===== src/rtl/multi_counter_lat_pkg.sv =====
// Shared types for the multi-channel counter: overflow policy, per-channel
// operation encoding and the priority resolver that picks one op per cycle.
package counter_pkg;

  localparam int MAX_LATENCY = 8;

  typedef enum logic {
    CNT_WRAP = 1'b0,
    CNT_SAT  = 1'b1
  } cnt_mode_e;

  typedef enum logic [2:0] {
    OP_HOLD = 3'd0,
    OP_CLR  = 3'd1,
    OP_SET  = 3'd2,
    OP_INC  = 3'd3,
    OP_DEC  = 3'd4
  } cnt_op_e;

  // inc and dec together cancel out, so they resolve to a hold
  function automatic cnt_op_e resolve_op(input logic clr, input logic setv,
                                         input logic inc, input logic dec);
    cnt_op_e op;
    op = OP_HOLD;
    if (clr)              op = OP_CLR;
    else if (setv)        op = OP_SET;
    else if (inc && !dec) op = OP_INC;
    else if (dec && !inc) op = OP_DEC;
    return op;
  endfunction

endpackage


===== src/rtl/multi_counter_lat_if.sv =====
// Flattened per-channel operation and result buses of the multi-channel counter.
interface multi_counter_lat_if #(
  parameter int NUM_CH = 3,
  parameter int WIDTH  = 13,
  parameter int STEP_W = 4
);
  logic [NUM_CH-1:0]        inc;
  logic [NUM_CH-1:0]        dec;
  logic [NUM_CH*STEP_W-1:0] step;
  logic [NUM_CH-1:0]        set_val_vld;
  logic [NUM_CH*WIDTH-1:0]  set_val;
  logic [NUM_CH-1:0]        clear;
  logic [NUM_CH*WIDTH-1:0]  dout;
  logic [NUM_CH-1:0]        ovf;
  logic [NUM_CH-1:0]        unf;

  modport master (
    output inc, dec, step, set_val_vld, set_val, clear,
    input  dout, ovf, unf
  );

  modport slave (
    input  inc, dec, step, set_val_vld, set_val, clear,
    output dout, ovf, unf
  );
endinterface


===== src/rtl/multi_counter_lat_lane.sv =====
// One counter channel: op decode, add/sub with wrap or clamp, counter register
// and a delay line carrying {value, ovf, unf} to the outputs.
module counter_lane
  import counter_pkg::*;
#(
  parameter int        WIDTH   = 13,
  parameter int        STEP_W  = 4,
  parameter int        LATENCY = 1,
  parameter cnt_mode_e MODE    = CNT_WRAP
) (
  input  logic              clk,
  input  logic              rst,
  input  logic              i_inc,
  input  logic              i_dec,
  input  logic [STEP_W-1:0] i_step,
  input  logic              i_set_vld,
  input  logic [WIDTH-1:0]  i_set_val,
  input  logic              i_clear,
  output logic [WIDTH-1:0]  o_dout,
  output logic              o_ovf,
  output logic              o_unf
);

  localparam int              PW      = WIDTH + 2;
  localparam logic [WIDTH-1:0] CNT_MAX = '1;

  if (LATENCY < 1 || LATENCY > MAX_LATENCY) begin : g_bad_latency
    $error("counter_lane: LATENCY out of range");
  end

  logic [WIDTH-1:0] r_cnt;
  logic             r_ovf;
  logic             r_unf;

  cnt_op_e          w_op;
  logic [WIDTH:0]   w_step_ext;
  logic [WIDTH:0]   w_sum;
  logic [WIDTH:0]   w_diff;
  logic [WIDTH-1:0] w_nxt;
  logic             w_ovf;
  logic             w_unf;

  assign w_op       = resolve_op(i_clear, i_set_vld, i_inc, i_dec);
  assign w_step_ext = {{(WIDTH + 1 - STEP_W){1'b0}}, i_step};
  // The extra MSB is the carry for inc and the borrow for dec
  assign w_sum      = {1'b0, r_cnt} + w_step_ext;
  assign w_diff     = {1'b0, r_cnt} - w_step_ext;

  always_comb begin
    w_nxt = r_cnt;
    w_ovf = 1'b0;
    w_unf = 1'b0;
    case (w_op)
      OP_CLR: w_nxt = '0;
      OP_SET: w_nxt = i_set_val;
      OP_INC: begin
        w_nxt = w_sum[WIDTH-1:0];
        if (w_sum[WIDTH]) begin
          w_ovf = 1'b1;
          if (MODE == CNT_SAT) w_nxt = CNT_MAX;
        end
      end
      OP_DEC: begin
        w_nxt = w_diff[WIDTH-1:0];
        if (w_diff[WIDTH]) begin
          w_unf = 1'b1;
          if (MODE == CNT_SAT) w_nxt = '0;
        end
      end
      default: w_nxt = r_cnt;
    endcase
  end

  always_ff @(posedge clk) begin
    if (rst) begin
      r_cnt <= '0;
      r_ovf <= 1'b0;
      r_unf <= 1'b0;
    end else begin
      r_cnt <= w_nxt;
      r_ovf <= w_ovf;
      r_unf <= w_unf;
    end
  end

  if (LATENCY == 1) begin : g_direct
    assign o_dout = r_cnt;
    assign o_ovf  = r_ovf;
    assign o_unf  = r_unf;
  end else begin : g_pipe
    logic [PW-1:0] r_pipe [LATENCY-1];

    always_ff @(posedge clk) begin
      if (rst) begin
        for (int i = 0; i < LATENCY - 1; i++) r_pipe[i] <= '0;
      end else begin
        r_pipe[0] <= {r_cnt, r_ovf, r_unf};
        for (int i = 1; i < LATENCY - 1; i++) r_pipe[i] <= r_pipe[i-1];
      end
    end

    assign {o_dout, o_ovf, o_unf} = r_pipe[LATENCY-2];
  end

endmodule


===== src/rtl/multi_counter_lat.sv =====
// Multi-channel counter with configurable output latency; each channel is an
// independent counter_lane sliced out of the flattened interface buses.
module multi_counter_lat
  import counter_pkg::*;
#(
  parameter int        NUM_CH  = 3,
  parameter int        WIDTH   = 13,
  parameter int        STEP_W  = 4,
  parameter int        LATENCY = 1,
  parameter cnt_mode_e MODE    = CNT_WRAP
) (
  input  logic               clk,
  input  logic               rst,
  multi_counter_lat_if.slave bus
);

  logic [NUM_CH*WIDTH-1:0] w_dout;
  logic [NUM_CH-1:0]       w_ovf;
  logic [NUM_CH-1:0]       w_unf;

  for (genvar g = 0; g < NUM_CH; g++) begin : g_lane
    counter_lane #(
      .WIDTH  (WIDTH),
      .STEP_W (STEP_W),
      .LATENCY(LATENCY),
      .MODE   (MODE)
    ) u_lane (
      .clk      (clk),
      .rst      (rst),
      .i_inc    (bus.inc[g]),
      .i_dec    (bus.dec[g]),
      .i_step   (bus.step[g*STEP_W +: STEP_W]),
      .i_set_vld(bus.set_val_vld[g]),
      .i_set_val(bus.set_val[g*WIDTH +: WIDTH]),
      .i_clear  (bus.clear[g]),
      .o_dout   (w_dout[g*WIDTH +: WIDTH]),
      .o_ovf    (w_ovf[g]),
      .o_unf    (w_unf[g])
    );
  end

  assign bus.dout = w_dout;
  assign bus.ovf  = w_ovf;
  assign bus.unf  = w_unf;

endmodule


===== src/flat_wrapper.sv =====
// flat-port wrapper written by rule: the top's interface ports become plain ports
module multi_counter_lat_flat import counter_pkg::*;
#(
  parameter int        NUM_CH  = 3,
  parameter int        WIDTH   = 13,
  parameter int        STEP_W  = 4,
  parameter int        LATENCY = 1,
  parameter cnt_mode_e MODE    = CNT_WRAP
)
  (clk, rst, bus_inc, bus_dec, bus_step, bus_set_val_vld, bus_set_val, bus_clear, bus_dout, bus_ovf, bus_unf);
  multi_counter_lat_if #(.NUM_CH(NUM_CH), .WIDTH(WIDTH), .STEP_W(STEP_W)) bus_i ();
  input  logic clk;
  input  logic rst;
  input wire logic [$bits(bus_i.inc)-1:0] bus_inc;
  input wire logic [$bits(bus_i.dec)-1:0] bus_dec;
  input wire logic [$bits(bus_i.step)-1:0] bus_step;
  input wire logic [$bits(bus_i.set_val_vld)-1:0] bus_set_val_vld;
  input wire logic [$bits(bus_i.set_val)-1:0] bus_set_val;
  input wire logic [$bits(bus_i.clear)-1:0] bus_clear;
  output wire logic [$bits(bus_i.dout)-1:0] bus_dout;
  output wire logic [$bits(bus_i.ovf)-1:0] bus_ovf;
  output wire logic [$bits(bus_i.unf)-1:0] bus_unf;
  assign bus_i.inc = bus_inc;
  assign bus_i.dec = bus_dec;
  assign bus_i.step = bus_step;
  assign bus_i.set_val_vld = bus_set_val_vld;
  assign bus_i.set_val = bus_set_val;
  assign bus_i.clear = bus_clear;
  assign bus_dout = bus_i.dout;
  assign bus_ovf = bus_i.ovf;
  assign bus_unf = bus_i.unf;
  multi_counter_lat #(.NUM_CH(NUM_CH), .WIDTH(WIDTH), .STEP_W(STEP_W), .LATENCY(LATENCY), .MODE(MODE)) u_core (.clk(clk), .rst(rst), .bus(bus_i));
endmodule

===== config.mk =====
export PLATFORM = asap7
export DESIGN_NAME = multi_counter_lat_flat
export DESIGN_NICKNAME = d
export VERILOG_FILES = /design/src/rtl/multi_counter_lat_pkg.sv /design/src/rtl/multi_counter_lat_if.sv /design/src/rtl/multi_counter_lat_lane.sv /design/src/rtl/multi_counter_lat.sv /design/src/flat_wrapper.sv
export SDC_FILE = /design/constraint.sdc
export NUM_CORES = 1
export LEC_CHECK = 0
export BUFFER_PORTS_ARGS = -buffer_cell BUFx2_ASAP7_75t_R
export CORE_UTILIZATION = 47
export CORNER = WC
export CTS_BUF_LIST = BUFx4_ASAP7_75t_R BUFx8_ASAP7_75t_R BUFx16f_ASAP7_75t_R
export CTS_CLUSTER_DIAMETER = 50
export DETAILED_ROUTE_END_ITERATION = 10
export PLACE_DENSITY = 0.77
export RECOVER_POWER = 100
export SLEW_MARGIN = 20
export SYNTH_ARGS = -nofsm -noshare
export SYNTH_HDL_FRONTEND = slang
export SYNTH_HIERARCHICAL = 1
export SYNTH_MINIMUM_KEEP_SIZE = 0
export SYNTH_SLANG_ARGS = --single-unit

===== constraint.sdc =====
# times in ps, capacitances in fF
create_clock -name clk -period 559 [get_ports clk]
set_input_delay 111.8 -clock clk [delete_from_list [all_inputs] [get_ports clk]]
set_output_delay 111.8 -clock clk [all_outputs]
set_load 2 [all_outputs]

==> out/summary.txt, run 1 <==
Setup violation total in the final timing report - 0
Placed Area - 71.9 µm²
Worst hold path class - primary input to flip-flop
M4 Resource Use GR - 2.87%
IO Count - 110
Distinct cell type count after synthesis - 36
Vias in the first global route - 5161
Max_slew headroom - 59.0%
Finished Cell Area - 72.8 µm²
Syn avg cell area - 0.119 µm²
Die Span Y - 13.7 µm
CP endpoint kind - flip-flop
Largest net degree at the start of global routing - 16
CTS max path bufs - 2
Global Route M3 Usage - 18.9%
Die Wd - 13.7 µm
# placed instances - 704
Root Buffer - BUFx4
Clock sink count - 45
First-pass DRT Iterations - 5
# Post-CTS Setup Buffers - 0
Core area - 132 µm²
Highest clock rate - 1840 MHz
Final Max Tran Viols - 0
Layout cell share with drive strength beyond 1 - 44.6%
Inserted Diodes - 0
Drt wl/cell - 2.06 µm
Initial Utilization - 48.7%
Peak supply drop - 1300 µV
Arrival time of the worst setup path - 605 ps
Syn nets - 614
RSZ-0062 raised after global routing - no
Gr busiest metal - M2
Non-Filler Instances - 712
Number of remaining DRC errors - 0
Post-synthesis sequential area ratio - 20.4%
Async set-or-reset flop fraction in the synthesized netlist - 0%
LEAKAGE - 862 nW
Final net count - 701
Max-cap violation count - 0
Clock skew - 6.54 ps
CTS Hold Bufs - 0
Pwr Total - 0.000225 W
HPWL Detailed - 1.16 mm
Post-synth design cell area - 64.2 µm²
Placer Congestion - 0.564
Least-Margin Pin Slew - 131 ps
Post-DRT Antenna Nets - 0
Outcome - completed
Die ar. - 187 µm²
PortBufs - 109
CTS H-tree depth - 2
Fill count - 686
Critical path peak fanout - 6
Power per cell area - 3090 mW/mm²
CTS tree - built
WP data required - 621 ps
Routed wire length - 1.47 mm
First-pass GRT wire length - 2.36 mm
Vias - 5498
Ys flop type - DFFHQNx1
Vias per inst - 7.72
DR iter-0 viols - 117
CP Launch Type - flip-flop
Gr usage total - 9.34%
Ys Warns - 36
Total CTS buffers - 5
Grt total ovfl - 0
FP Rows - 42
Period utilisation layout - 97.2%
M2 Use GR - 20.3%
Kind of critical path - flip-flop to flip-flop
Synth-to-Final Area Change - 13.5%
Synthesized flop and latch total - 45
Post-cts repair resize count - 0
Final Hold Fails - 0
Mapped Cells - 540
Crit path time final - 543 ps
Clock transition at path regs - 43 ps
Setup TNS - 0 ps
Worst skew pair latency - 88 ps
[synthesized netlist by cell type, drive strengths merged, types with 15 or more instances]
master	instances	area (µm²)
OR3	15	1.31
OA21	27	2.76
DFFHQN	45	13.1
AO221	15	2.19
BUF	39	3.41
OR4	24	2.45
OA211	27	3.15
AO21	36	3.15
NAND2	21	1.84
AOI21	21	2.45
AND2	36	3.15
AND3	21	1.84
INV	75	3.28
XNOR2	30	4.86
[area by class of cell]
class,count,area [µm²],area share [%]
clock buffer,7,0.860,1.18
inverter,75,3.28,4.51
tap,84,2.45,3.36
clock inverter,1,0.0583,0.0801
sequential,45,13.1,18.0
multi-input combinational,381,44.4,60.9
timing repair buffer,119,8.68,11.9
[power breakdown]
part           leakage [nW]  internal (W)  switching, W
Sequential              119     0.0000800    0.00000670
Combinational           727     0.0000471     0.0000419
Clock                  15.6     0.0000225     0.0000261
[worst paths after layout]
check                                      from                                 end  slack [ps]  cells past startpoint
max           u_core/g_lane[0].u_lane/o_dout[0]  u_core/g_lane[0].u_lane/o_dout[12]          16                      9
min                             bus_set_val[38]  u_core/g_lane[2].u_lane/o_dout[12]          65                      3
max reg2reg   u_core/g_lane[0].u_lane/o_dout[0]  u_core/g_lane[0].u_lane/o_dout[12]          16                      9
min reg2reg  u_core/g_lane[2].u_lane/o_dout[12]       u_core/g_lane[2].u_lane/o_unf         106                      1
[critical path, stage by stage (launching register included)]
cell	delay (ps)
DFFHQNx1	95
INVx1	38
NAND2x1	25
FAx1	60
NOR2x1	31
AO221x1	67
AO21x1	59
OR4x1	62
OA211x2	58
AOI221x1	23
[routing by layer]
metal / vias to the layer above / wire length, µm
M7: - / 0
M6: 0 / 0
M5: 0 / 63
M4: 70 / 149
M3: 380 / 731
M2: 2960 / 524
M1: 2088 / -
[state kept, by name, summed over array words and instances, names as in the netlist]
register                     count
u_core/g_lane.u_lane/o_unf       3
u_core/g_lane.u_lane/o_dout     39
u_core/g_lane.u_lane/o_ovf       3
[cell usage in the layout, fill, tap and decap left out, drive strengths merged, types with 9 or more instances in the layout]
cell    netlist  layout
NOR2          9       9
AO221        15      15
FA            9       9
OAI21        12      12
AO32         12      12
OA21         27      27
OR3          15      15
AO21         36      36
OR4          24      24
AOI21        21      21
XNOR2        30      30
NAND2        21      21
INV          75      76
DFFHQN       45      45
AND3         21      21
OA211        27      27
AND2         36      36
BUF          39     126
MAJ           9       9
[cell families (layout without fill, tap and decap cells)]
| group | Yosys count | after routing | synth area share (%) |
|---|---|---|---|
| buf+inv | 114 | 202 | 10.4 |
| fa+ha+maj | 18 | 18 | 4.70 |
| flops | 45 | 45 | 20.4 |
| simple gates | 147 | 147 | 21.3 |
| compound gates | 183 | 183 | 34.8 |
| xor+xnor | 33 | 33 | 8.32 |
[per-stage QoR]
stage               util [%]  worst slack, ps  hold slack [ps]
global route            55.3            0.903             62.4
CTS                     55.3             20.8             62.8
global placement        54.6             11.8              104
finish                  55.3             15.8             65.1
floorplan                  -             31.5             98.3
detailed placement      54.6             6.21              105
(Power assumes the default switching activity.)
==> inputs of run 2 (changes only) <==
CORE_UTILIZATION = 55   (was 47)
PLACE_DENSITY = 0.86   (was 0.77)
==> out/summary.txt, run 2 (same netlist as run 1, synthesis figures left out) <==
Die Wd - 12.8 µm (-6.5%)
Placer Congestion - 0.592 (+5.0%)
Max-cap violation count - 0 (unchanged)
Arrival time of the worst setup path - 604 ps (about the same)
Setup violation total in the final timing report - 0 (unchanged)
Crit-path cells - INVx1 -> NAND2x1 -> FAx1 -> NOR2x1 -> AO221x1 -> AO21x2 -> OR4x1 -> OA211x2 -> AOI221x1
Placed Area - 71.6 µm² (-0.34%)
Highest clock rate - 1840 MHz (-0.31%)
Worst path depth - 9 (unchanged)
CP max stage delay - 99 ps (+3 ps)
Layout cell share with drive strength beyond 1 - 44.8% (+0.25 points)
WP data required - 619 ps (-2 ps)
Hold Path Cell Cnt - 3 (unchanged)
Post-Place Worst Slack - 0.372 ps (-5.84 ps)
M2 Wirelength - 489 µm (-6.7%)
Worst hold path class - primary input to flip-flop
Fill count - 612 (-11%)
Worst Path Buf+Inv - 1 (unchanged)
Root Buffer - BUFx4
Crit path time final - 545 ps (+1.67 ps)
CTS Hold Bufs - 0 (unchanged)
Drt wl/cell - 2.06 µm (about the same)
Max reg flops - 39 (unchanged)
Peak supply drop - 1360 µV (+4.9%)
Largest delay share family, worst path - compound AO/OA/AOI/OAI gates
Non-Filler Instances - 707 (-0.70%)
Total CTS buffers - 5 (unchanged)
Clock skew - 5.14 ps (-1.40 ps)
First-pass DRT Iterations - 4 (-1)
First-pass GRT wire length - 2.37 mm (+0.59%)
Kind of critical path - flip-flop to flip-flop
R2R cell count - 9 (unchanged)
Worst skew pair latency - 82 ps (-5 ps)
Core area - 113 µm² (-14%)
Setup TNS - 0 ps (unchanged)
Largest net degree at the start of global routing - 16 (unchanged)
CTS tree - built
DR iter-0 viols - 183 (+56%)
CP endpoint kind - flip-flop
Final Max Tran Viols - 0 (unchanged)
Number of remaining DRC errors - 0 (unchanged)
Vias - 5479 (-0.35%)
HPWL Detailed - 1.16 mm (+0.25%)
Most frequent cells in the layout - 120 x BUFx2, 75 x INVx1, 45 x DFFHQNx1
Slowest cell on crit path - DFFHQNx1
Most common cell after layout, fill and taps aside - BUFx2
CTS max path bufs - 2 (unchanged)
M3 WL - 743 µm (+1.6%)
Least-Margin Pin Slew - 136 ps (+5.21 ps)
Clock sink count - 45 (unchanged)
Clock transition at path regs - 41 ps (-2 ps)
Gr usage total - 10.7% (+1.4 points)
FP Rows - 39 (-7.1%)
LEAKAGE - 864 nW (+0.27%)
# placed instances - 697 (-0.99%)
CP Launch Type - flip-flop
Max_slew headroom - 57.4% (-1.6 points)
Critical path peak fanout - 6 (unchanged)
Grt total ovfl - 0 (unchanged)
Final WS setup - 14.2 ps (-1.67 ps)
Outcome - completed
Final net count - 702 (+0.14%)
PortBufs - 109 (unchanged)
Post-DRT Antenna Nets - 0 (unchanged)
Die ar. - 164 µm² (-12%)
Initial Utilization - 56.7% (+8.0 points)
Final Hold Fails - 0 (unchanged)
Routed wire length - 1.46 mm (-0.61%)
Vias per inst - 7.75 (+0.36%)
CTS H-tree depth - 2 (unchanged)
M4 wire len - 165 µm (+11%)
IO Count - 110 (unchanged)
Finished Cell Area - 72.7 µm² (-0.12%)
Power per cell area - 3090 mW/mm² (-0.13%)
Fin util - 64.3% (+9.0 points)
Vias in the first global route - 5293 (+2.6%)
Synth-to-Final Area Change - 13.3%
Die Span Y - 12.8 µm (-6.5%)
Inserted Diodes - 0 (unchanged)
Period utilisation layout - 97.5% (+0.30 points)
[run 2: changes by cell type in the layout (fill, tap and decap cells not counted), sizes merged]
cell and change:
BUF +1
[run 2: routing by layer]
layer  vias to the layer above  track usage, %  share of wire [%]
M1                        2091               -                  -
M2                        2890            23.1                 34
M3                         424            22.8                 51
M4                          74            3.13                 11
M5                           0            3.01                4.2
M6                           0               0                  0
M7                           -               0                  0
[run 2: power breakdown]
group | internal (W) | switching [W]
Clock | 0.0000224 | 0.0000248
Combinational | 0.0000473 | 0.0000424
Sequential | 0.0000800 | 0.00000681
[run 2: worst register-to-register path: cells and delay by family (launching register included)]
family / cells / stage delay, ps
and+or+nand+nor: 3 / 117
DFF: 1 / 99
AOI/OAI and AO/OA: 4 / 206
adders and majority gates: 1 / 65
buffers and inverters: 1 / 36
[run 2: final timing paths]
check                                                   startpoint  slack, ps                            endpoint
worst min register to register  u_core/g_lane[2].u_lane/o_dout[12]        102       u_core/g_lane[2].u_lane/o_unf
worst max register to register   u_core/g_lane[0].u_lane/o_dout[0]         14  u_core/g_lane[0].u_lane/o_dout[12]
worst max-delay path             u_core/g_lane[0].u_lane/o_dout[0]         14  u_core/g_lane[0].u_lane/o_dout[12]
worst min-delay path                               bus_set_val[38]         70  u_core/g_lane[2].u_lane/o_dout[12]
[run 2: stage by stage]
stage / hold slack [ps] / total power, W
floorplan: 98.3 / 0.000163
global placement: 105 / 0.000178
detailed placement: 105 / 0.000179
CTS: 69.6 / 0.000224
global route: 65.3 / 0.000231
finish: 69.6 / 0.000225
[run 2: timing repair]
| action | in CTS | in global routing |
|---|---|---|
| endpoints found under the setup margin | 0 | 4 |
| setup buffers | 0 | 2 |
| resized for setup | 0 | 1 |
[run 2: final cells by class]
| type | count | area [µm²] | share of cell area (%) |
|---|---|---|---|
| Tap cell | 78 | 2.27 | 3.13 |
| Clock inverter | 1 | 0.0583 | 0.0802 |
| Clock buffer | 7 | 0.860 | 1.18 |
| Sequential cell | 45 | 13.1 | 18.0 |
| Multi-Input combinational cell | 381 | 44.4 | 61.0 |
| Timing Repair Buffer | 120 | 8.75 | 12.0 |
| Inverter | 75 | 3.28 | 4.51 |
==> inputs of run 3 (changes only) <==
BUFFER_PORTS_ARGS = unset   (was -buffer_cell BUFx2_ASAP7_75t_R)
DONT_BUFFER_PORTS = 1   (was unset)
PLACE_DENSITY = 0.78   (was 0.86)
REMOVE_ABC_BUFFERS = 1   (was unset)
==> out/summary.txt, run 3 (same netlist as run 1, synthesis figures left out) <==
Die ar. - 164 µm² (unchanged)
Total CTS buffers - 5 (unchanged)
Finished Cell Area - 64.6 µm² (-11%)
WP data required - 630 ps (+12 ps)
Vias in the first global route - 4803 (-9.3%)
Placed Area - 63.7 µm² (-11%)
Setup TNS - 0 ps (unchanged)
Clock sink count - 45 (unchanged)
Global Route M3 Usage - 21.7% (-1.0 points)
Clock skew - 5.05 ps (-0.0920 ps)
IO Count - 110 (unchanged)
Highest clock rate - 1890 MHz (+3.1%)
Largest net degree at the start of global routing - 16 (unchanged)
Final Max Tran Viols - 0 (unchanged)
Initial Utilization - 56.7% (unchanged)
Post-DRT Antenna Nets - 0 (unchanged)
Core area - 113 µm² (unchanged)
Die Wd - 12.8 µm (unchanged)
Non-Filler Instances - 596 (-16%)
Worst skew pair latency - 86 ps (+3 ps)
Grt total ovfl - 0 (unchanged)
Worst Path Buf+Inv - 2 (+1)
Vias - 5080 (-7.3%)
# placed instances - 588 (-16%)
RSZ-0062 raised after global routing - no
Slowest cell on crit path - DFFHQNx1
Layout cell share with drive strength beyond 1 - 32.8% (-12 points)
# Post-CTS Setup Buffers - 0 (unchanged)
CP Launch Type - flip-flop
DR iter-0 viols - 169 (-7.7%)
Vias per inst - 8.52 (+10%)
Max-cap violation count - 0 (unchanged)
Gr busiest metal - M3
Largest delay share family, worst path - compound AO/OA/AOI/OAI gates
CTS Hold Bufs - 0 (unchanged)
Clock transition at path regs - 42 ps (about the same)
CTS max path bufs - 2 (unchanged)
Crit-path cells - INVx1 -> NAND2x1 -> FAx1 -> NOR2x1 -> AO221x1 -> AO21x1 -> BUFx2 -> OAI21x1 -> AND3x1 -> OA31x2
Max_slew headroom - 57.4% (about the same)
HPWL Detailed - 1.11 mm (-5.0%)
Max reg flops - 39 (unchanged)
Final net count - 591 (-16%)
Number of remaining DRC errors - 0 (unchanged)
Gr usage total - 10.4% (-0.34 points)
Peak supply drop - 2170 µV (+59%)
CP max stage delay - 96 ps (-2 ps)
Die Span Y - 12.8 µm (unchanged)
Outcome - completed
Least-Margin Pin Slew - 136 ps (+0.00861 ps)
Final WS setup - 30.5 ps (+16.3 ps)
Post-cts repair resize count - 0 (unchanged)
Most common cell after layout, fill and taps aside - INVx1
Inserted Diodes - 0 (unchanged)
Setup violation total in the final timing report - 0 (unchanged)
Power per cell area - 3300 mW/mm² (+6.9%)
Drt wl/cell - 2.41 µm (+17%)
First-pass DRT Iterations - 4 (unchanged)
LEAKAGE - 720 nW (-17%)
Worst hold path class - primary input to flip-flop
Most frequent cells in the layout - 75 x INVx1, 45 x DFFHQNx1, 36 x AND2x2, 36 x AO21x1
CTS H-tree depth - 2 (unchanged)
PortBufs - 0 (-100%)
M4 Resource Use GR - 3.38% (+0.24 points)
Synth-to-Final Area Change - 0.726%
Placer Congestion - 0.570 (-3.6%)
CP endpoint kind - flip-flop
Kind of critical path - flip-flop to flip-flop
Root Buffer - BUFx4
Routed wire length - 1.44 mm (-1.5%)
Critical path peak fanout - 5 (-1)
FP Rows - 39 (unchanged)
First-pass GRT wire length - 2.24 mm (-5.8%)
Arrival time of the worst setup path - 600 ps (-5 ps)
Final Hold Fails - 0 (unchanged)
Crit path time final - 529 ps (-16.3 ps)
Post-Place Worst Slack - 33.8 ps (+33.5 ps)
Period utilisation layout - 94.5% (-2.9 points)
CTS tree - built
Pwr Total - 0.000213 W (-5.0%)
M2 Use GR - 21.3% (-1.8 points)
[run 3: cell count changes in the layout (fill, tap and decap cells not counted)]
cell and delta:
INVx2 +1, BUFx2 -111, AO21x2 -1, BUFx8 -2, BUFx16f +1, AO21x1 +1
[run 3: routing by layer]
| layer | vias up | wire length, µm | share of wire (%) |
|---|---|---|---|
| M5 | 0 | 85 | 5.9 |
| M7 | - | 0 | 0 |
| M1 | 1870 | - | - |
| M2 | 2741 | 477 | 33 |
| M3 | 391 | 701 | 49 |
| M4 | 78 | 173 | 12 |
| M6 | 0 | 0 | 0 |
[run 3: cell type report]
class                           instances  area (µm²)
Clock buffer                            6       0.831
Tap cell                               78        2.27
Timing Repair Buffer                    9       0.656
Fill cell                             598        48.5
Inverter                               75        3.28
Multi-Input combinational cell        381        44.4
Clock inverter                          2       0.117
Sequential cell                        45        13.1
[run 3: through the flow]
stage	hold slack, ps	utilization (%)
2_1_floorplan	98.3	-
3_3_place_gp	104	56.3
3_5_place_dp	104	56.3
4_1_cts	5.90	57.1
5_1_grt	4.31	57.1
6_report	9.03	57.1
[run 3: worst paths after layout]
path	start	to	slack, ps	cells after the start
max	u_core/g_lane[2].u_lane/o_dout[0]	u_core/g_lane[2].u_lane/o_dout[9]	30	10
min reg2reg	u_core/g_lane[1].u_lane/o_dout[12]	u_core/g_lane[1].u_lane/o_dout[12]	105	1
max reg2reg	u_core/g_lane[2].u_lane/o_dout[0]	u_core/g_lane[2].u_lane/o_dout[9]	30	10
min	rst	u_core/g_lane[2].u_lane/o_dout[6]	9	1
[run 3: report_power, final]
part | internal, W | total, W | switching, W | leakage [nW]
registers | 0.0000800 | 0.0000868 | 0.00000671 | 119
clock network | 0.0000229 | 0.0000501 | 0.0000272 | 16.7
logic | 0.0000396 | 0.0000766 | 0.0000364 | 584
total | 0.000142 | 0.000213 | 0.0000702 | 720
[run 3: worst register-to-register path, delay by kind of cell (launching register included)]
kind	cells	stage delay, ps
AO/OA/AOI/OAI	4	180
flip-flops	1	96
AND/OR/NAND/NOR	3	97
adder cells (fa/ha/maj)	1	64
buffers and inverters	2	78
